The PDK used here is IHP SG13G2 with a modified .lib file: the timing, capacitance and power values were changed, while the .lef, .gds and wire RC files are unchanged. All results below are for the modified .lib, and differ from what the original PDK gives.

<file path="src/rtl/integrator_sched.sv">
// integrator_sched: time-shares one integrator between NUM_REQ voices (warm-up, run, drain gap).
// Define INTEGRATOR_SCHED_PRIO_EN for fixed priority (lowest index wins); default is round-robin.
module integrator_sched #(
    parameter int NUM_REQ      = 4,
    parameter int DWELL_CYCLES = 1024,
    parameter int PIPE_LAT     = 3,
    parameter int DATA_W       = 16
) (
    input  logic                              clk_in,
    input  logic                              reset_n,
    input  logic [NUM_REQ-1:0]                req,
    input  logic [NUM_REQ-1:0][DATA_W-1:0]    freq_req,
    output logic [NUM_REQ-1:0]                gnt,
    output logic [$clog2(NUM_REQ)-1:0]        owner,
    output logic                              int_enable,
    output logic [DATA_W-1:0]                 int_freq,
    output logic                              out_valid,
    output logic                              busy
);
    localparam int OW   = $clog2(NUM_REQ);
    localparam int CMAX = (DWELL_CYCLES > PIPE_LAT + 1) ? DWELL_CYCLES : PIPE_LAT + 1;
    localparam int CW   = $clog2(CMAX + 1);
    localparam logic [CW-1:0] WARM_LAST  = CW'(PIPE_LAT);
    localparam logic [CW-1:0] DWELL_LAST = CW'(DWELL_CYCLES - 1);
    localparam logic [CW-1:0] CNT_SAT    = CW'(CMAX);

    typedef enum logic [1:0] {IDLE, WARM, RUN, DRAIN} state_t;

    state_t          state;
    logic [CW-1:0]   cnt;
    logic [OW-1:0]   base;
    logic [OW-1:0]   win_idx;
    logic            win_ok;
    logic            dwell_done;

`ifdef INTEGRATOR_SCHED_PRIO_EN
    assign base = '0;
`else
    logic [OW-1:0]   rr_ptr;
    assign base = rr_ptr;
`endif

    // First set request found when scanning upward from base, wrapping at NUM_REQ.
    always_comb begin
        int k;
        logic [OW-1:0] kk;
        win_ok  = 1'b0;
        win_idx = '0;
        for (int i = 0; i < NUM_REQ; i++) begin
            k = int'(base) + i;
            k = (k >= NUM_REQ) ? k - NUM_REQ : k;
            kk = OW'(k);
            if (!win_ok && req[kk]) begin
                win_ok  = 1'b1;
                win_idx = kk;
            end
        end
    end

    assign dwell_done = (DWELL_CYCLES != 0) && (cnt == DWELL_LAST);

    always_ff @(posedge clk_in or negedge reset_n) begin
        if (!reset_n) begin
            state      <= IDLE;
            gnt        <= '0;
            owner      <= '0;
            int_enable <= 1'b0;
            int_freq   <= '0;
            out_valid  <= 1'b0;
            busy       <= 1'b0;
            cnt        <= '0;
`ifndef INTEGRATOR_SCHED_PRIO_EN
            rr_ptr     <= '0;
`endif
        end else begin
            case (state)
                IDLE: if (win_ok) begin
                    state      <= WARM;
                    gnt        <= {{(NUM_REQ-1){1'b0}}, 1'b1} << win_idx;
                    owner      <= win_idx;
                    int_freq   <= freq_req[win_idx];
                    int_enable <= 1'b1;
                    busy       <= 1'b1;
                    cnt        <= '0;
                end
                WARM: if (!req[owner]) begin
                    state      <= DRAIN;
                    gnt        <= '0;
                    int_enable <= 1'b0;
                end else if (cnt == WARM_LAST) begin
                    state      <= RUN;
                    out_valid  <= 1'b1;
                    cnt        <= '0;
                end else begin
                    cnt        <= cnt + CW'(1);
                end
                RUN: if (!req[owner] || dwell_done) begin
                    state      <= DRAIN;
                    gnt        <= '0;
                    int_enable <= 1'b0;
                    out_valid  <= 1'b0;
                end else if (cnt != CNT_SAT) begin
                    cnt        <= cnt + CW'(1);
                end
                DRAIN: begin
                    // The one-cycle low enable lets the integrator clear before the next owner.
                    state      <= IDLE;
                    busy       <= 1'b0;
`ifndef INTEGRATOR_SCHED_PRIO_EN
                    rr_ptr     <= (owner == OW'(NUM_REQ - 1)) ? '0 : owner + OW'(1);
`endif
                end
                default: state <= IDLE;
            endcase
        end
    end
endmodule

</file>
<file path="config.mk">
export PLATFORM = ihp-sg13g2
export DESIGN_NAME = integrator_sched
export DESIGN_NICKNAME = d
export VERILOG_FILES = /design/src/rtl/integrator_sched.sv
export SDC_FILE = /design/constraint.sdc
export NUM_CORES = 1
export LEC_CHECK = 0
export BUFFER_PORTS_ARGS = -buffer_cell sg13g2_buf_4
export CORE_MARGIN = 35
export CORE_UTILIZATION = 56
export DETAILED_ROUTE_END_ITERATION = 8
export LIB_FILES = /design/modified/sg13g2_stdcell_typ_1p20V_25C.lib
export PLACE_DENSITY = 0.87
export RECOVER_POWER = 100
export SKIP_LAST_GASP = 1
export SYNTH_ARGS = -nofsm -noshare
export SYNTH_HDL_FRONTEND = slang
export SYNTH_SLANG_ARGS = --single-unit
</file>
<file path="constraint.sdc">
create_clock -name clk_in -period 1.9 [get_ports clk_in]
set_input_delay 0.19 -clock clk_in [delete_from_list [all_inputs] [get_ports clk_in]]
set_output_delay 0.19 -clock clk_in [all_outputs]
set_load 0.05 [all_outputs]
</file>
<file path="ihp-sg13g2_excerpts/config.mk">
# From ihp-sg13g2/config.mk (excerpt)
# The design's config.mk overrides what is set with ?=.
export DONT_USE_CELLS += \
sg13g2_lgcp_1 \
sg13g2_sighold \
sg13g2_slgcp_1 \
sg13g2_dfrbp_2
export IO_PLACER_V ?= Metal2
export IO_PLACER_H ?= Metal3
export MIN_ROUTING_LAYER    ?= Metal2
export MAX_ROUTING_LAYER    ?= Metal5
</file>
<file path="ihp-sg13g2_excerpts/tech.lef">
# From ihp-sg13g2/lef/sg13g2_tech.lef (excerpt)
LAYER Metal1
  TYPE ROUTING ;
  DIRECTION HORIZONTAL ;
  PITCH 0.42 ;
  WIDTH 0.16 ;
END Metal1
LAYER Metal2
  TYPE ROUTING ;
  DIRECTION VERTICAL ;
  PITCH 0.48 ;
  WIDTH 0.20 ;
END Metal2
LAYER Metal3
  TYPE ROUTING ;
  DIRECTION HORIZONTAL ;
  PITCH 0.42 ;
  WIDTH 0.20 ;
END Metal3
LAYER Metal4
  TYPE ROUTING ;
  DIRECTION VERTICAL ;
  PITCH 0.48 ;
  WIDTH 0.20 ;
END Metal4
LAYER Metal5
  TYPE ROUTING ;
  DIRECTION HORIZONTAL ;
  PITCH 0.42 ;
  WIDTH 0.20 ;
END Metal5
# From ihp-sg13g2/lef/sg13g2_stdcell.lef (excerpt)
SITE CoreSite
  CLASS CORE ;
  SIZE 0.48 BY 3.78 ;
END CoreSite
</file>
<file path="ihp-sg13g2_excerpts/setRC.tcl">
# From ihp-sg13g2/setRC.tcl (excerpt)
# Resistance in kohm and capacitance in pF, per um of wire. Final timing uses extracted values instead.
set_layer_rc -layer Metal2 -resistance 2.53519E-03 -capacitance 1.69121E-04
set_layer_rc -layer Metal3 -resistance 1.54329E-03 -capacitance 1.82832E-04
set_layer_rc -layer Metal4 -resistance 6.31424E-04 -capacitance 1.66454E-04
set_layer_rc -layer Metal5 -resistance 6.84051E-04 -capacitance 8.57431E-05
set_wire_rc -signal -resistance 2.07259E-03 -capacitance 1.73072E-04
set_wire_rc -clock -resistance 2.48603E-03 -capacitance 1.44812E-04
</file>
<file path="ihp-sg13g2_excerpts/modified/cells.lib">
/* modified .lib: these are not the original PDK's values */
/* Excerpt of the modified library that the flow read. It holds, for a selection of cell families,
   the type with the most instances after synthesis of run 1. It also covers part of the worst setup
   path after layout of run 1. Delay tables are given for some arcs of that path, cut to the rows
   and columns near its slews and loads. Of an arc's conditions, only those that set its delay on
   the path are kept. The other tables are samples, cut to their first index points. Other cells,
   attributes and tables are omitted. */
/* /design/modified/sg13g2_stdcell_typ_1p20V_25C.lib (modified) */
library (sg13g2_stdcell_typ_1p20V_25C) {
  delay_model : table_lookup;
  capacitive_load_unit (1,pf);
  leakage_power_unit : "1pW";
  time_unit : "1ns";
  voltage_unit : "1V";
  input_threshold_pct_fall : 50;
  input_threshold_pct_rise : 50;
  nom_voltage : 1.2;
  output_threshold_pct_fall : 50;
  output_threshold_pct_rise : 50;
  slew_lower_threshold_pct_fall : 20;
  slew_lower_threshold_pct_rise : 20;
  slew_upper_threshold_pct_fall : 80;
  slew_upper_threshold_pct_rise : 80;
  power_lut_template (POWER_7x7ds1) {
    variable_1 : input_transition_time;
    variable_2 : total_output_net_capacitance;
  }
  lu_table_template (TIMING_DELAY_7x7ds1) {
    variable_1 : input_net_transition;
    variable_2 : total_output_net_capacitance;
  }
  power_lut_template (passive_POWER_7x1ds1) {
    variable_1 : input_transition_time;
  }
  cell (sg13g2_a21oi_1) {
    area : 9.072;
    cell_leakage_power : 127.069;
    pin (Y) {
      direction : "output";
      function : "!((A1*A2)+B1)";
      max_capacitance : 0.3;
      timing () {
        related_pin : "A2";
        timing_sense : negative_unate;
        timing_type : combinational;
        cell_fall (TIMING_DELAY_7x7ds1) {
          index_1 ("0.0186, 0.0966");
          index_2 ("0.001, 0.0234");
          values ( \
            "0.0511599, 0.161744", \
            "0.0848545, 0.205432" \
          );
        }
      }
    }
    pin (A1) {
      direction : "input";
      capacitance : 0.00427977;
      rise_capacitance : 0.00424001;
      fall_capacitance : 0.00431953;
    }
    pin (A2) {
      direction : "input";
      capacitance : 0.00433028;
      rise_capacitance : 0.00439606;
      fall_capacitance : 0.00426449;
    }
    pin (B1) {
      direction : "input";
      capacitance : 0.00408717;
      rise_capacitance : 0.0041873;
      fall_capacitance : 0.00398706;
    }
  }
  cell (sg13g2_and2_1) {
    area : 9.072;
    cell_leakage_power : 94.9509;
    pin (X) {
      direction : "output";
      function : "(A*B)";
      max_capacitance : 0.3;
      timing () {
        related_pin : "A";
        timing_sense : positive_unate;
        timing_type : combinational;
        cell_rise (TIMING_DELAY_7x7ds1) {
          index_1 ("0.0186, 0.0966, 0.174");
          index_2 ("0.001, 0.0234, 0.039");
          values ( \
            "0.0464082, 0.0945574, 0.125149", \
            "0.068941, 0.117772, 0.14831", \
            "0.0837277, 0.133136, 0.163834" \
          );
        }
      }
    }
    pin (A) {
      direction : "input";
      capacitance : 0.00363586;
      rise_capacitance : 0.00363845;
      fall_capacitance : 0.00363326;
    }
    pin (B) {
      direction : "input";
      capacitance : 0.00362665;
      rise_capacitance : 0.00370298;
      fall_capacitance : 0.00355032;
    }
  }
  cell (sg13g2_buf_1) {
    area : 7.2576;
    pin (X) {
      direction : "output";
      function : "A";
      max_capacitance : 0.3;
      timing () {
        related_pin : "A";
        timing_sense : positive_unate;
        timing_type : combinational;
        cell_rise (TIMING_DELAY_7x7ds1) {
          index_1 ("0.3294, 0.6408");
          index_2 ("0.039, 0.0648");
          values ( \
            "0.209258, 0.270127", \
            "0.248299, 0.309091" \
          );
        }
      }
    }
    pin (A) {
      direction : "input";
      capacitance : 0.00221812;
      rise_capacitance : 0.00224688;
      fall_capacitance : 0.00218937;
    }
  }
  cell (sg13g2_buf_8) {
    area : 23.5872;
    cell_leakage_power : 616.494;
    pin (X) {
      direction : "output";
      function : "A";
      max_capacitance : 2.4;
    }
    pin (A) {
      direction : "input";
      capacitance : 0.00839446;
      rise_capacitance : 0.00853467;
      fall_capacitance : 0.00825427;
    }
  }
  cell (sg13g2_dfrbpq_1) {
    area : 48.9888;
    cell_leakage_power : 454.359;
    pin (Q) {
      direction : "output";
      function : "IQ";
      max_capacitance : 0.3;
      timing () {
        related_pin : "CLK";
        timing_sense : non_unate;
        timing_type : rising_edge;
        cell_rise (TIMING_DELAY_7x7ds1) {
          index_1 ("0.0186, 0.0966");
          index_2 ("0.0234, 0.039");
          values ( \
            "0.234849, 0.280764", \
            "0.275284, 0.321322" \
          );
        }
      }
    }
    pin (CLK) {
      direction : "input";
      capacitance : 0.00326822;
      rise_capacitance : 0.00350383;
      fall_capacitance : 0.00299334;
      internal_power () {
        rise_power (passive_POWER_7x1ds1) {
          index_1 ("0.0186, 0.0966, 0.174");
          values ( \
            "0.0113782, 0.0109803, 0.0110075" \
          );
        }
      }
    }
    pin (D) {
      direction : "input";
      capacitance : 0.00167515;
      rise_capacitance : 0.00166325;
      fall_capacitance : 0.00168707;
    }
    pin (RESET_B) {
      direction : "input";
      capacitance : 0.00600226;
      rise_capacitance : 0.00601398;
      fall_capacitance : 0.00599249;
    }
    ff (IQ,IQN) {
      clear : "RESET_B'";
      clocked_on : "CLK";
      next_state : "D";
    }
  }
  cell (sg13g2_inv_1) {
    area : 5.4432;
    cell_leakage_power : 74.3438;
    pin (Y) {
      direction : "output";
      function : "!(A)";
      max_capacitance : 0.3;
      timing () {
        related_pin : "A";
        timing_sense : negative_unate;
        timing_type : combinational;
        cell_rise (TIMING_DELAY_7x7ds1) {
          index_1 ("0.0186, 0.0966, 0.174");
          index_2 ("0.001, 0.0234");
          values ( \
            "0.0127501, 0.0526361", \
            "0.0246967, 0.078975", \
            "0.0306648, 0.0998386" \
          );
        }
      }
    }
    pin (A) {
      direction : "input";
      capacitance : 0.00418648;
      rise_capacitance : 0.00426203;
      fall_capacitance : 0.00411094;
    }
  }
  cell (sg13g2_mux2_1) {
    area : 18.144;
    cell_leakage_power : 283.29;
    pin (X) {
      direction : "output";
      function : "(!S*A0)+(S*A1)";
      max_capacitance : 0.3;
      timing () {
        related_pin : "A1";
        timing_sense : positive_unate;
        timing_type : combinational;
        cell_fall (TIMING_DELAY_7x7ds1) {
          index_1 ("0.0186, 0.0966");
          index_2 ("0.001, 0.0234");
          values ( \
            "0.0785647, 0.139132", \
            "0.104227, 0.165594" \
          );
        }
      }
      internal_power () {
        related_pin : "S";
        rise_power (POWER_7x7ds1) {
          index_1 ("0.0186, 0.0966");
          index_2 ("0.001, 0.0234, 0.039");
          values ( \
            "0.00971214, 0.0101194, 0.0101488", \
            "0.00961441, 0.010001, 0.0100635" \
          );
        }
      }
    }
    pin (A0) {
      direction : "input";
      capacitance : 0.00328105;
      rise_capacitance : 0.00333115;
      fall_capacitance : 0.00323093;
    }
    pin (A1) {
      direction : "input";
      capacitance : 0.00340384;
      rise_capacitance : 0.00345374;
      fall_capacitance : 0.00335394;
    }
    pin (S) {
      direction : "input";
      capacitance : 0.00595937;
      rise_capacitance : 0.00601398;
      fall_capacitance : 0.00590476;
    }
  }
  cell (sg13g2_mux4_1) {
    area : 38.1024;
    pin (X) {
      direction : "output";
      function : "(A0*(!S0*!S1))+(A1*(S0*!S1))+(A2*(!S0*S1))+(A3*(S0*S1))";
      max_capacitance : 0.3;
      timing () {
        related_pin : "S0";
        timing_sense : negative_unate;
        timing_type : combinational;
        when : "(A2 * !A3 * S1)";
        cell_fall (TIMING_DELAY_7x7ds1) {
          index_1 ("0.174, 0.3294");
          index_2 ("0.001, 0.0234");
          values ( \
            "0.210345, 0.275724", \
            "0.240447, 0.305671" \
          );
        }
      }
    }
    pin (A0) {
      direction : "input";
      capacitance : 0.00328323;
      rise_capacitance : 0.00333454;
      fall_capacitance : 0.00323193;
    }
    pin (A1) {
      direction : "input";
      capacitance : 0.00325649;
      rise_capacitance : 0.00330465;
      fall_capacitance : 0.00320835;
    }
    pin (A2) {
      direction : "input";
      capacitance : 0.00328164;
      rise_capacitance : 0.0033309;
      fall_capacitance : 0.00323237;
    }
    pin (A3) {
      direction : "input";
      capacitance : 0.00335452;
      rise_capacitance : 0.0034024;
      fall_capacitance : 0.00330662;
    }
    pin (S0) {
      direction : "input";
      capacitance : 0.00973356;
      rise_capacitance : 0.0116002;
      fall_capacitance : 0.00786694;
    }
    pin (S1) {
      direction : "input";
      capacitance : 0.0059213;
      rise_capacitance : 0.00598649;
      fall_capacitance : 0.0058561;
    }
  }
  cell (sg13g2_nand2_1) {
    area : 7.2576;
    cell_leakage_power : 50.3723;
    pin (Y) {
      direction : "output";
      function : "!(A*B)";
      max_capacitance : 0.3;
    }
    pin (A) {
      direction : "input";
      capacitance : 0.00346312;
      rise_capacitance : 0.00351317;
      fall_capacitance : 0.00341306;
    }
    pin (B) {
      direction : "input";
      capacitance : 0.00357374;
      rise_capacitance : 0.00371524;
      fall_capacitance : 0.00343224;
    }
  }
  cell (sg13g2_nand2b_1) {
    area : 9.072;
    pin (Y) {
      direction : "output";
      function : "!(!A_N*B)";
      max_capacitance : 0.3;
      timing () {
        related_pin : "A_N";
        timing_sense : positive_unate;
        timing_type : combinational;
        cell_rise (TIMING_DELAY_7x7ds1) {
          index_1 ("0.0186, 0.0966, 0.174");
          index_2 ("0.001, 0.0234");
          values ( \
            "0.0364629, 0.0822941", \
            "0.0598088, 0.106039", \
            "0.0745325, 0.121186" \
          );
        }
      }
    }
    pin (A_N) {
      direction : "input";
      capacitance : 0.00269062;
      rise_capacitance : 0.00272652;
      fall_capacitance : 0.00265471;
    }
    pin (B) {
      direction : "input";
      capacitance : 0.00363044;
      rise_capacitance : 0.00377245;
      fall_capacitance : 0.00348845;
    }
  }
  cell (sg13g2_nor2_1) {
    area : 7.2576;
    cell_leakage_power : 63.8511;
    pin (Y) {
      direction : "output";
      function : "!(A+B)";
      max_capacitance : 0.3;
      timing () {
        related_pin : "A";
        timing_sense : negative_unate;
        timing_type : combinational;
        cell_rise (TIMING_DELAY_7x7ds1) {
          index_1 ("0.0186, 0.0966");
          index_2 ("0.039, 0.0648, 0.108");
          values ( \
            "0.186514, 0.291724, 0.467947", \
            "0.208826, 0.314462, 0.490907" \
          );
        }
      }
    }
    pin (A) {
      direction : "input";
      capacitance : 0.00349678;
      rise_capacitance : 0.00346401;
      fall_capacitance : 0.00352956;
    }
    pin (B) {
      direction : "input";
      capacitance : 0.00335692;
      rise_capacitance : 0.00344169;
      fall_capacitance : 0.00327214;
    }
  }
  cell (sg13g2_o21ai_1) {
    area : 9.072;
    cell_leakage_power : 139.304;
    pin (Y) {
      direction : "output";
      function : "!((A1+A2)*B1)";
      max_capacitance : 0.3;
      timing () {
        related_pin : "A1";
        timing_sense : negative_unate;
        timing_type : combinational;
        cell_rise (TIMING_DELAY_7x7ds1) {
          index_1 ("0.0186, 0.0966");
          index_2 ("0.001, 0.0234, 0.039");
          values ( \
            "0.0454522, 0.152066, 0.225069", \
            "0.0648368, 0.174102, 0.247297" \
          );
        }
      }
      internal_power () {
        related_pin : "B1";
        rise_power (POWER_7x7ds1) {
          index_1 ("0.0186, 0.0966, 0.174");
          index_2 ("0.001, 0.0234, 0.039");
          values ( \
            "0.00144996, 0.00188966, 0.00188313", \
            "0.00131865, 0.00168758, 0.00172094", \
            "0.0014456, 0.00156373, 0.00168047" \
          );
        }
      }
    }
    pin (A1) {
      direction : "input";
      capacitance : 0.00384357;
      rise_capacitance : 0.00394917;
      fall_capacitance : 0.00373797;
    }
    pin (A2) {
      direction : "input";
      capacitance : 0.00380828;
      rise_capacitance : 0.0040214;
      fall_capacitance : 0.00359517;
    }
    pin (B1) {
      direction : "input";
      capacitance : 0.00365898;
      rise_capacitance : 0.00376157;
      fall_capacitance : 0.00355639;
    }
  }
  cell (sg13g2_or2_1) {
    area : 9.072;
    cell_leakage_power : 98.8097;
    pin (X) {
      direction : "output";
      function : "(A+B)";
      max_capacitance : 0.3;
      timing () {
        related_pin : "A";
        timing_sense : positive_unate;
        timing_type : combinational;
        cell_rise (TIMING_DELAY_7x7ds1) {
          index_1 ("0.0186, 0.0966");
          index_2 ("0.001, 0.0234");
          values ( \
            "0.0496027, 0.10766", \
            "0.0823068, 0.140825" \
          );
        }
      }
    }
    pin (A) {
      direction : "input";
      capacitance : 0.00301187;
      rise_capacitance : 0.00300035;
      fall_capacitance : 0.00302339;
    }
    pin (B) {
      direction : "input";
      capacitance : 0.00280249;
      rise_capacitance : 0.00286573;
      fall_capacitance : 0.00273923;
    }
  }
  cell (sg13g2_xnor2_1) {
    area : 14.5152;
    cell_leakage_power : 251.249;
    pin (Y) {
      direction : "output";
      function : "!(A^B)";
      max_capacitance : 0.3;
      timing () {
        related_pin : "A";
        timing_sense : non_unate;
        timing_type : combinational;
        cell_rise (TIMING_DELAY_7x7ds1) {
          index_1 ("0.0186, 0.0966");
          index_2 ("0.001, 0.0234");
          values ( \
            "0.0614676, 0.210649", \
            "0.0925897, 0.246999" \
          );
        }
      }
    }
    pin (A) {
      direction : "input";
      capacitance : 0.00590288;
      rise_capacitance : 0.00593773;
      fall_capacitance : 0.00586803;
    }
    pin (B) {
      direction : "input";
      capacitance : 0.00534273;
      rise_capacitance : 0.00536509;
      fall_capacitance : 0.00532036;
    }
  }
}
</file>
# results with the modified .lib
Yosys cells after proc, flatten, opt, wreduce, memory -nomap -nowiden
Index checks and enable logic that the tools add are counted.
{"block": "totals", "reg_bits": 40, "latchBits": 0, "ramBits": 0, "romBits": 0, "input_bits": 70, "out_inout_bits": 25, "wordCells": 110, "n_memories": 0}
{"block": "op_classes", "n_addsub": 9, "mul": 0, "n_div": 0, "order_cmp": 10, "n_eq_ne": 15, "shift": 1, "muxes": 48, "bitwise": 0, "reduce_logical": 18}
{"cell": "$mux 11", "count": 5}
{"cell": "$pmux 11 s3", "count": 1}
{"cell": "$bmux 16 s2", "count": 1}
{"cell": "$mux 2", "count": 13}
{"cell": "$lt 2x3->1 const B", "count": 6}
{"cell": "$mux 16", "count": 1}
{"cell": "$mux 1", "count": 14}
{"cell": "$ne 2x2->1 const B", "count": 7}
{"cell": "$mux 4", "count": 3}
{"cell": "$pmux 4 s3", "count": 1}
{"cell": "$add 11x1->11 const B", "count": 1}
{"cell": "$eq 11x10->1 const B", "count": 1}
{"cell": "$eq 11x2->1 const B", "count": 1}
{"cell": "$ne 11x11->1 const B", "count": 1}
{"cell": "$bmux 1 s2", "count": 5}
{"cell": "$ge 3x3->1 const B", "count": 3}
{"cell": "$pmux 2 s4", "count": 1}
{"cell": "$reduce_and 4->1", "count": 2}
{"cell": "$sub 2x1->2 const B", "count": 4}
{"cell": "$add 2x2->3 const B", "count": 2}
{"cell": "$eq 2x2->1 const B", "count": 3}
{"cell": "$reduce_and 5->1", "count": 1}
{"cell": "$logic_not 1->1", "count": 4}
{"cell": "$pmux 1 s2", "count": 2}
{"cell": "14 further kinds", "count": 18}

Logic depth before layout (Yosys ltp)
Gate-level depths: netlist of run 1.
{"block": "logic_depth", "depth_word": 17, "mapped_depth": 7, "ltp_nobuf": 5}

Worst setup path after synthesis of run 1
OpenSTA, ideal clock, no wires.
{"block": "synth_timing", "path_kind": "register -> register", "start": "register owner[0]", "end": "register cnt[1]", "setup_ns": 0.154, "t_arrival_ns": 1.153, "required_time_ns": 1.746, "setup_slack_ns": 0.594, "stages_incl_launch_ff": 6, "path_buffers": 0, "synth_period_minus_slack_ns": 1.306, "cell_sequence": "dfrbpq_1 -> mux4_1 -> mux2_1 -> nor2b_1 -> or2_2 -> a221oi_1"}
{"block": "synth_via", "elab_chain_cells": 6, "elab_cells_between_ends": 7, "cone_classes": "eq/ne: 2; mux: 2; reduce/logical: 3"}
{"element": "start: declaration", "line": "14", "source": "output logic [$clog2(NUM_REQ)-1:0] owner,"}
{"element": "start signal: assignment", "line": "80", "source": "owner <= win_idx;"}
{"element": "$bmux 1 s2 *", "line": "86, 97"}
{"element": "$mux 1 (implied by the code) *", "line": "86, 97"}
{"element": "$logic_not 1->1", "line": "97", "source": "RUN: if (!req[owner] || dwell_done) begin"}
{"element": "$logic_or 1x1->1", "line": "97"}
{"element": "$ne 2x2->1 (no source line)"}
{"element": "$reduce_and 5->1 (no source line) *"}
{"element": "end signal: assignment", "line": "95", "source": "cnt <= cnt + CW'(1);"}
{"element": "end signal: assignment", "line": "103", "source": "cnt <= cnt + CW'(1);"}
{"element": "end: declaration", "line": "30", "source": "logic [CW-1:0] cnt;"}
Mark *: on every way between the ends. The rest lies on a longest branch, timed or not. The select of a mux whose other input is x is not followed.
A chain may end at the register's enable or synchronous reset.

Worst setup path after layout of run 1
{"block": "layout_timing", "start": "register rr_ptr[1] (netlist: base[1])", "end": "register int_freq[12]"}
{"block": "layout_via", "elab_chain_cells": 16, "elab_cells_between_ends": 40, "cone_classes": "add/sub: 7; order compare: 4; mux: 22; reduce/logical: 7"}
{"element": "start: declaration", "line": "39", "source": "logic [OW-1:0] rr_ptr;"}
{"element": "start signal: assignment", "line": "110", "source": "rr_ptr <= (owner == OW'(NUM_REQ - 1)) ? '0 : owner + OW'(1);"}
{"element": "branches (longest 16 deep; another with $add 2x1->3)"}
{"element": "end signal: assignment", "line": "81", "source": "int_freq <= freq_req[win_idx];"}
{"element": "end: declaration", "line": "16", "source": "output logic [DATA_W-1:0] int_freq,"}
Parallel ways; which one is timed is not known. The select of a mux whose other input is x is not followed.

Cells and area after synthesis of run 1, for the excerpt's cell types
{"lib_cell": "dfrbpq_1", "count": 40, "total_area_um2": 1959.6}
{"lib_cell": "mux2_1", "count": 29, "total_area_um2": 526.2}
{"lib_cell": "o21ai_1", "count": 18, "total_area_um2": 163.3}
{"lib_cell": "mux4_1", "count": 17, "total_area_um2": 647.7}
{"lib_cell": "inv_1", "count": 13, "total_area_um2": 70.8}
{"lib_cell": "a21oi_1", "count": 12, "total_area_um2": 108.9}
{"lib_cell": "nor2_1", "count": 12, "total_area_um2": 87.1}
{"lib_cell": "nand2_1", "count": 11, "total_area_um2": 79.8}
{"lib_cell": "and2_1", "count": 5, "total_area_um2": 45.4}
{"lib_cell": "nand2b_1", "count": 5, "total_area_um2": 45.4}
{"lib_cell": "buf_8", "count": 4, "total_area_um2": 94.3}
{"lib_cell": "or2_1", "count": 3, "total_area_um2": 27.2}
{"lib_cell": "buf_1", "count": 3, "total_area_um2": 21.8}
{"lib_cell": "xnor2_1", "count": 1, "total_area_um2": 14.5}
{"lib_cell": "other types (16)", "count": 50, "total_area_um2": 564.2}
{"lib_cell": "all cells", "count": 223, "total_area_um2": 4456.1}

Cell delays on the worst setup path of the routed design of run 1
Extracted parasitics: loads include the wires, and delays are computed at the effective capacitance, not at the whole load.
{"block": "layout_path_start", "path_kind": "register -> register", "launch_clk_at_ns": 0.1848}
{"lib_cell": "dfrbpq_1", "pins": "CLK->Q", "edge_in_out": "rise->rise", "input_wire_delay_ns": 0.0000, "input_slew_ns": 0.0378, "fanout": 6, "output_load_pF": 0.0300, "cell_delay_ns": 0.2640}
{"lib_cell": "nand2b_1", "pins": "A_N->Y", "edge_in_out": "rise->rise", "input_wire_delay_ns": 0.0004, "input_slew_ns": 0.1349, "fanout": 1, "output_load_pF": 0.0059, "cell_delay_ns": 0.0773}
{"lib_cell": "a21oi_1", "pins": "A2->Y", "edge_in_out": "rise->fall", "input_wire_delay_ns": 0.0000, "input_slew_ns": 0.0274, "fanout": 2, "output_load_pF": 0.0099, "cell_delay_ns": 0.0994}
{"lib_cell": "nor2_1", "pins": "A->Y", "edge_in_out": "fall->rise", "input_wire_delay_ns": 0.0001, "input_slew_ns": 0.0892, "fanout": 7, "output_load_pF": 0.0867, "cell_delay_ns": 0.4003}
{"lib_cell": "buf_1", "pins": "A->X", "edge_in_out": "rise->rise", "input_wire_delay_ns": 0.0015, "input_slew_ns": 0.5067, "fanout": 6, "output_load_pF": 0.0577, "cell_delay_ns": 0.2749}
{"lib_cell": "mux4_1", "pins": "S0->X", "edge_in_out": "rise->fall", "input_wire_delay_ns": 0.0013, "input_slew_ns": 0.2044, "fanout": 1, "output_load_pF": 0.0043, "cell_delay_ns": 0.2258}
{"lib_cell": "mux2_1", "pins": "A1->X", "edge_in_out": "fall->fall", "input_wire_delay_ns": 0.0000, "input_slew_ns": 0.0381, "fanout": 1, "output_load_pF": 0.0030, "cell_delay_ns": 0.0905}
{"block": "layout_capture", "t_arrival_ns": 1.6204, "required_time_ns": 1.9707, "setup_slack_ns": 0.3503}

# results with the modified .lib
==> results of run 1 <==
worst max-delay path by stage:
stage          cells after the start  startpoint      endpoint  slack, ns
5_1_grt                            6     base[1]  int_freq[12]       0.26
4_1_cts                            6     base[1]  int_freq[12]       0.40
6_report                           6     base[1]  int_freq[12]       0.35
2_1_floorplan                      5    owner[0]        cnt[1]       0.59
3_5_place_dp                       6     base[1]  int_freq[12]       0.40
3_3_place_gp                       6     base[1]  int_freq[12]       0.48
power groups by stage:
stage / combinational [mW] / sequential, mW / clock [mW]
floorplan: 1.35 / 2.22 / 0
global placement: 2.23 / 1.88 / 0
detailed placement: 2.28 / 1.89 / 0
CTS: 2.28 / 1.88 / 0.351
global route: 2.24 / 1.90 / 0.377
finish: 2.12 / 1.87 / 0.346
kinds of logic after synthesis:
family / Yosys count
flip-flops: 40
buffers and inverters: 28
multiplexers: 46
AND/OR/NAND/NOR: 67
AO/OA/AOI/OAI: 41
XOR/XNOR: 1
metal layers:
metal,global-route usage,vias to the layer above,part of all wire
Metal1,-,1083,-
Metal2,0.1529,932,0.53
Metal3,0.09424,61,0.43
Metal4,0,0,0.033
Metal5,0,-,0
flip-flops by register name (all words and copies together), names as in the netlist:
register	flops
state	2
gnt	4
busy	1
out_valid	1
base	2
int_enable	1
int_freq	16
cnt	11
owner	2
critical path, cell delays in order (launching register included):
cell and delay [ns]:
dfrbpq_1 0.26, nand2b_1 0.08, a21oi_1 0.10, nor2_1 0.40, buf_1 0.27, mux4_1 0.23
mux2_1 0.09
stage by stage:
stage                       util  std cells
after floorplan                -        223
after global placement    0.7818        320
after detailed placement  0.7818        320
after CTS                 0.7995        329
after global routing      0.7708        329
final                     0.7708        329
layout by cell type (no fill, tap or decap), types with 3 or more instances in the layout:
cell      count
nand3_1       5
a221oi_1      3
a21o_1        4
buf_4        77
nor3_1        5
a21oi_1      13
mux2_1       29
and4_1        3
a22oi_1       3
buf_1        42
and2_1        5
or2_1         4
o21ai_1      18
nand2_1      11
nand2b_1      5
nand4_1       7
mux4_1       17
inv_1        13
nor2_1       12
nor2b_1       5
dfrbpq_1     40
nor4_1        3
cell type report:
cell class	instances	area, sq um
Timing Repair Buffer	112	1325
Sequential cell	40	1960
Inverter	13	70.76
Multi-Input combinational cell	155	2206
Clock buffer	9	130.6
Fill cell	307	1693
==> flow_summary_export.csv, run 1 <==
group,metric,value,unit
outcome,run_status,"complete, no violations",
sta,rsz0062_at_grt,"no",
clock_tree,clock_latency,0.18,ns
route,drt-initial-drc-count,176,
clock_tree,root_buffer,"buf_4",
route,wl,11850,microns
final_layout,design_area,5692,sq um
route,avgRoutedWirePerCell,36.02,microns
route,dr_wl_metal3,5142,microns
synthesis,ys.flop_type,"dfrbpq_1",
final_layout,area_growth,27.73,%
power_and_ir_drop,ir_drop,9.961,mV
setup_path,reg2reg_slack,0.35,ns
global_route,grt_use_total,0.06029,
clock_tree,cts_setup_buffers,0,
global_route,antenna_found_initial,0,
power_and_ir_drop,power.share.clock,0.080,
route,viasPerCell,6.310,
sta,min_period,1.550,ns
setup_path,rr_endpoint,"int_freq[12]",
synthesis,synth_xor_area_frac,0.003257,
clock_tree,cts_tree,"built",
floorplanning,chipHeight,159.2,microns
synthesis,syn_inst,223,
setup_path,worst-setup-path-type,"reg2reg",
power_and_ir_drop,switching_share,0.3662,
floorplanning,start_util,0.6034,
placement,globalplace.congestion,0.5841,
placement,io_buffers,94,
route,ant_nets,0,
synthesis,synth_cell_types,30,
synthesis,ys_seq_area_frac,0.4398,
power_and_ir_drop,power.density,761.4,nW/um^2
synthesis,synth_area_leaders,"dfrbpq_1 (44%), mux4_1 (15%), mux2_1 (12%), o21ai_1 (3.7%), a21oi_1 (2.4%)",
sta,setup-tns-final,0,ns
power_and_ir_drop,p_seq_frac,0.430,
route,metal4_length,395,microns
synthesis,syn-cell-area,4456,sq um
global_route,grt_pass1_vias,2202,
clock_tree,ctsHoldBuffers,0,
floorplanning,core.rowCount,22,
route,drc,0,
sta,relSlewSlack,0.7979,
synthesis,yosysTopAreaCell,"dfrbpq_1",
synthesis,ys_top_cells_by_count,"dfrbpq_1 (40), mux2_1 (29), o21ai_1 (18)",
global_route,grt_pass1_wl,16780,microns
placement,preCtsSetupSlack,0.4019,ns
floorplanning,core_area,7385,sq um
sta,tightest_slew,0.5067,ns
clock_tree,clkTransAtPathRegs,0.04,ns
sta,clock.fmax,0.6453,GHz
power_and_ir_drop,p_int,2.746,mW
power_and_ir_drop,totalPowerFinal,4.334,mW
synthesis,ys.warnings.count,1,
placement,dpl_cell_area,5773,sq um
power_and_ir_drop,p_leak,161.2,nW
global_route,gr-total-overflow,0,
setup_path,cp.required,1.97,ns
floorplanning,boundaryPins,95,
floorplanning,tapCellCount,0,
global_route,grt_max_degree,9,
synthesis,yosysMostFrequentCell,"dfrbpq_1",
floorplanning,die_w,159.2,microns
sta,clock_skew,0.004796,ns
synthesis,yosys-mux-area-fraction,0.2634,
power_and_ir_drop,power.switching,1.587,mW
placement,dp_hpwl,10160,microns
sta,drv_fanout,0,
setup_path,worst_r2r_path_depth,6,
clock_tree,htreeDepth,3,
synthesis,synth_nets,293,
setup_path,path_max_fanout,7,
synthesis,synth_top_area_share,0.4398,
clock_tree,cts_buffers,9,
route,vias,2076,
power_and_ir_drop,power_frac_comb,0.490,
setup_path,worst_setup_path_start_kind,"flop",
synthesis,synth-simple-area-share,0.1376,
setup_path,cp-end-kind,"flop",
route,drt-metal2-wl,6313,microns
sta,hold_viol,0,
synthesis,ys_ff_latch,40,
sta,post-route-period-util,0.8156,
clock_tree,clock-sinks,40,
route,drt_first_pass_iters,4,
final_layout,final_nets,401,
final_layout,drive_above_1_share,0.2401,
synthesis,syn_area_per_cell,19.98,sq um
sta,slew_violations,0,
sta,fin_ws,0.3503,ns
synthesis,synth_comb_area_leader,"multiplexers",
sta,setup_violations,0,
final_layout,diodes,0,
synthesis,synth_compound_area_frac,0.09281,
clock_tree,clk_path_buf_depth,2,
min_path,min_path_type,"in2async",
job,maxCapViolCount,0,
floorplanning,dieArea,25350,sq um
setup_path,cp.arrival,1.62,ns
clock_tree,cts_resized,0,
sta,holdWs,0.2773,ns
setup_path,rr_startpoint,"base[1]",
No activity file was read; power rests on OpenSTA's default activity.
==> inputs of run 2 (changes only) <==
--- a/config.mk
+++ b/config.mk
@@ -7,10 +7,10 @@
 export LEC_CHECK = 0
 export BUFFER_PORTS_ARGS = -buffer_cell sg13g2_buf_4
 export CORE_MARGIN = 35
-export CORE_UTILIZATION = 56
+export CORE_UTILIZATION = 52
 export DETAILED_ROUTE_END_ITERATION = 8
 export LIB_FILES = /design/modified/sg13g2_stdcell_typ_1p20V_25C.lib
-export PLACE_DENSITY = 0.87
+export PLACE_DENSITY = 0.81
 export RECOVER_POWER = 100
 export SKIP_LAST_GASP = 1
 export SYNTH_ARGS = -nofsm -noshare
==> constraint.sdc (replaced) <==
create_clock -name clk_in -period 1.5 [get_ports clk_in]
set_input_delay 0.15 -clock clk_in [delete_from_list [all_inputs] [get_ports clk_in]]
set_output_delay 0.15 -clock clk_in [all_outputs]
set_load 0.05 [all_outputs]
# results with the modified .lib
==> flow_summary_export.csv, run 2 (same netlist as run 1, synthesis figures left out) <==
group,metric,value,unit
floorplanning,dieArea,26430,sq um
placement,io_buffers,94,
final_layout,area_growth,28.30,%
job,maxCapViolCount,0,
route,drt_first_pass_iters,4,
sta,setup-tns-final,0,ns
final_layout,finalNonFillerCells,334,
clock_tree,cts_buffers,9,
setup_path,path_max_fanout,7,
sta,holdWs,0.2622,ns
final_layout,fill_cells,366,
global_route,antenna_found_initial,0,
power_and_ir_drop,power_frac_comb,0.488,
sta,fin_ws,0.1440,ns
power_and_ir_drop,switching_share,0.3636,
power_and_ir_drop,p_leak,205.1,nW
sta,tightest_slew,0.3181,ns
floorplanning,core.rowCount,23,
placement,dpl_cell_area,5786,sq um
route,vias,2026,
clock_tree,clock-sinks,40,
clock_tree,htreeDepth,3,
final_layout,layout_commonest_cell,"buf_4",
final_layout,reg_top3,"int_freq: 16 flops, cnt: 11 flops, gnt: 4 flops",
sta,hold_viol,0,
placement,dpl.cell_count,325,
route,drc,0,
sta,clock.fmax,0.7374,GHz
setup_path,worst_r2r_path_depth,7,
setup_path,worst-setup-path-type,"reg2reg",
global_route,grt_use_total,0.05850,
setup_path,rr_endpoint,"int_freq[2]",
setup_path,cp.arrival,1.42,ns
sta,clock_skew,0.008447,ns
sta,setup_violations,0,
sta,relSlewSlack,0.8731,
global_route,grt_pass1_vias,2210,
route,dr_wl_metal3,5412,microns
power_and_ir_drop,power.share.clock,0.079,
global_route,gr-total-overflow,0,
clock_tree,clk_path_buf_depth,2,
placement,preCtsSetupSlack,0.1578,ns
power_and_ir_drop,power.density,956.8,nW/um^2
route,avgRoutedWirePerCell,34.03,microns
sta,slew_violations,0,
global_route,grt_pass1_wl,16560,microns
route,drt-initial-drc-count,135,
setup_path,rr_startpoint,"base[1]",
sta,post-route-period-util,0.9040,
floorplanning,die_w,162.6,microns
clock_tree,ctsHoldBuffers,0,
final_layout,final_nets,406,
clock_tree,cts_tree,"built",
route,wl,11370,microns
route,viasPerCell,6.066,
floorplanning,core_area,8012,sq um
final_layout,largest_reg_flops,16,
route,ant_nets,0,
final_layout,fin_util,0.7135,
min_path,min_path_type,"in2async",
power_and_ir_drop,ir_drop,6.120,mV
setup_path,cp-end-kind,"flop",
final_layout,design_area,5717,sq um
power_and_ir_drop,totalPowerFinal,5.470,mW
placement,globalplace.congestion,0.5720,
sta,rsz0062_at_grt,"no",
clock_tree,clkTransAtPathRegs,0.04,ns
power_and_ir_drop,p_int,3.481,mW
final_layout,largest-register,"int_freq",
floorplanning,tapCellCount,0,
clock_tree,clock_latency,0.19,ns
route,drt-metal2-wl,5670,microns
power_and_ir_drop,power.switching,1.989,mW
clock_tree,cts_resized,0,
setup_path,worst_setup_path_start_kind,"flop",
outcome,run_status,"complete, no violations",
sta,drv_fanout,0,
final_layout,diodes,0,
placement,dp_hpwl,9813,microns
floorplanning,chipHeight,162.6,microns
setup_path,reg2reg_slack,0.14,ns
final_layout,drive_above_1_share,0.2365,
final_layout,most-common-layout-cells,"buf_4 (77), buf_1 (48), dfrbpq_1 (40), mux2_1 (29), o21ai_1 (18)",
floorplanning,start_util,0.5562,
floorplanning,boundaryPins,95,
setup_path,cp.required,1.57,ns
global_route,grt_max_degree,9,
power_and_ir_drop,p_seq_frac,0.433,
clock_tree,root_buffer,"buf_4",
clock_tree,cts_setup_buffers,0,
route,metal4_length,283,microns
sta,min_period,1.356,ns
## run 2: cell type report
type,count,area (sq um),area share
Clock buffer,9,130.6,0.02285
Inverter,13,70.76,0.01238
Multi-Input combinational cell,155,2212,0.3869
Sequential cell,40,1960,0.3427
Timing Repair Buffer,117,1344,0.2352
## run 2: worst max-delay path by stage
stage | startpoint | end | slack, ns | depth (start not counted)
3_5_place_dp | cnt[5] | gnt[1] | 0.16 | 5
6_report | base[1] | int_freq[2] | 0.14 | 7
4_1_cts | cnt[5] | gnt[3] | 0.16 | 5
3_3_place_gp | cnt[5] | gnt[0] | 0.25 | 5
2_1_floorplan | owner[0] | cnt[1] | 0.19 | 5
5_1_grt | base[1] | int_freq[0] | 0.07 | 7
## run 2: power by group through the flow
stage	registers [mW]	clock network [mW]	logic [mW]
after floorplan	2.81	0	1.71
after global placement	2.39	0	2.84
after detailed placement	2.40	0	2.87
after CTS	2.39	0.442	2.87
after global routing	2.42	0.478	2.85
final	2.37	0.432	2.67
## run 2: worst max-delay path, cell delays in order (launching register included)
cell and delay, ns:
dfrbpq_1 0.27, nand2b_1 0.08, a21oi_1 0.10, nor2_1 0.07, buf_2 0.09, buf_1 0.27, mux4_1 0.25, mux2_1 0.09
## run 2: layer usage
metal	global-route usage	vias to the layer above	share of wire
Metal5	0	-	0
Metal4	0.0005028	0	0.025
Metal3	0.1000	56	0.48
Metal2	0.1371	874	0.50
Metal1	-	1096	-
==> inputs of run 3 (changes only) <==
--- a/config.mk
+++ b/config.mk
@@ -7,10 +7,10 @@
 export LEC_CHECK = 0
 export BUFFER_PORTS_ARGS = -buffer_cell sg13g2_buf_4
 export CORE_MARGIN = 35
-export CORE_UTILIZATION = 52
+export CORE_UTILIZATION = 40
 export DETAILED_ROUTE_END_ITERATION = 8
 export LIB_FILES = /design/modified/sg13g2_stdcell_typ_1p20V_25C.lib
-export PLACE_DENSITY = 0.81
+export PLACE_DENSITY = 0.65
 export RECOVER_POWER = 100
 export SKIP_LAST_GASP = 1
 export SYNTH_ARGS = -nofsm -noshare
# results with the modified .lib
==> flow_summary_export.csv, run 3 (same netlist as run 1, synthesis figures left out) <==
group,metric,value,unit
global_route,grt_use_total,0.04949,
route,ant_nets,0,
sta,holdWs,0.2247,ns
final_layout,drive_above_1_share,0.2365,
setup_path,cp-end-kind,"flop",
setup_path,cp.required,1.57,ns
clock_tree,root_buffer,"buf_4",
clock_tree,clock_latency,0.19,ns
route,vias,2033,
route,wl,11330,microns
power_and_ir_drop,ir_drop,6.882,mV
power_and_ir_drop,power.density,956.3,nW/um^2
outcome,run_status,"complete, no violations",
final_layout,fill_cells,596,
setup_path,path_max_fanout,6,
power_and_ir_drop,totalPowerFinal,5.478,mW
clock_tree,clk_path_buf_depth,2,
clock_tree,cts_setup_buffers,0,
final_layout,most-common-layout-cells,"buf_4 (77), buf_1 (47), dfrbpq_1 (40), mux2_1 (29), o21ai_1 (18)",
final_layout,layout_commonest_cell,"buf_4",
floorplanning,chipHeight,175.6,microns
route,avgRoutedWirePerCell,33.91,microns
sta,hold_viol,0,
clock_tree,clock-sinks,40,
final_layout,multi_input_area,2206,sq um
final_layout,fin_util,0.5339,
route,drt-initial-drc-count,81,
sta,post-route-period-util,0.9013,
clock_tree,ctsHoldBuffers,0,
floorplanning,start_util,0.4154,
floorplanning,core.rowCount,27,
setup_path,worst-setup-path-type,"reg2reg",
setup_path,rr_startpoint,"cnt[5]",
sta,setup_violations,0,
placement,globalplace.congestion,0.5954,
final_layout,final_nets,406,
setup_path,cp.arrival,1.42,ns
sta,drv_fanout,0,
clock_tree,cts_resized,0,
final_layout,largest-register,"int_freq",
clock_tree,clkTransAtPathRegs,0.04,ns
clock_tree,cts_buffers,9,
sta,slew_violations,0,
floorplanning,dieArea,30820,sq um
sta,clock_skew,0.004507,ns
power_and_ir_drop,p_leak,398.0,nW
final_layout,regArea,1960,sq um
route,drc,0,
sta,tightest_slew,0.3692,ns
sta,setup-tns-final,0,ns
setup_path,worst_setup_path_start_kind,"flop",
sta,rsz0062_at_grt,"no",
global_route,antenna_found_initial,0,
final_layout,diodes,0,
floorplanning,boundaryPins,95,
sta,min_period,1.352,ns
placement,io_buffers,94,
placement,dp_hpwl,9615,microns
clock_tree,cts_tree,"built",
floorplanning,tapCellCount,0,
global_route,grt_pass1_vias,2233,
global_route,gr-total-overflow,0,
setup_path,reg2reg_slack,0.15,ns
setup_path,worst_r2r_path_depth,5,
final_layout,largest_reg_flops,16,
setup_path,rr_endpoint,"gnt[0]",
global_route,grt_max_degree,9,
clock_tree,htreeDepth,3,
floorplanning,core_area,10730,sq um
final_layout,reg_top3,"int_freq: 16 flops, cnt: 11 flops, gnt: 4 flops",
sta,relSlewSlack,0.8528,
global_route,grt_pass1_wl,16420,microns
sta,clock.fmax,0.7397,GHz
floorplanning,die_w,175.6,microns
final_layout,area_growth,28.54,%
job,maxCapViolCount,0,
route,viasPerCell,6.087,
min_path,min_path_type,"in2async",
route,drt_first_pass_iters,4,
## run 3: cell types whose count changed in the layout (fill, tap and decap cells not counted)
cell,before,now
a21oi_1,12,13
a21oi_2,1,0
buf_1,48,47
buf_8,0,1
## run 3: area by class of cell
class,instances,area share
Multi-Input combinational cell,155,0.3852
Sequential cell,40,0.3421
Timing Repair Buffer,117,0.2376
Clock buffer,9,0.02281
Inverter,13,0.01235
## run 3: layer usage
metal   wire length, microns  global-route usage  vias to the layer above
Metal3                  6127             0.09542                       44
Metal2                  4970              0.1028                      892
Metal1                     -                   -                     1097
Metal4                   228                   0                        0
Metal5                     0                   0                        -
## run 3: worst max-delay path, cell delays in order (launching register included)
cell and delay, ns:
dfrbpq_1 0.27, and4_1 0.16, nand4_1 0.16, a21oi_1 0.18, a21o_1 0.29, mux2_1 0.16
## run 3: stage by stage
stage	area (sq um)	cells	worst slack, ns
2_1_floorplan	4456	223	0.1939
3_3_place_gp	5821	325	0.2149
3_5_place_dp	5821	325	0.1913
4_1_cts	5951	334	0.1813
5_1_grt	5728	334	0.06892
6_report	5728	334	0.1481
## run 3: where the power goes
| part | switching, mW | internal (mW) | total, mW |
|---|---|---|---|
| Combinational | 1.50 | 1.18 | 2.68 |
| Clock | 0.251 | 0.188 | 0.439 |
| Sequential | 0.233 | 2.12 | 2.36 |
## run 3: how the worst max path moves through the flow
stage,start,endpoint,slack [ns]
2_1_floorplan,owner[0],cnt[1],0.19
3_3_place_gp,cnt[5],gnt[1],0.21
3_5_place_dp,cnt[5],gnt[0],0.19
4_1_cts,cnt[5],gnt[0],0.18
5_1_grt,base[0],int_freq[6],0.07
6_report,cnt[5],gnt[0],0.15
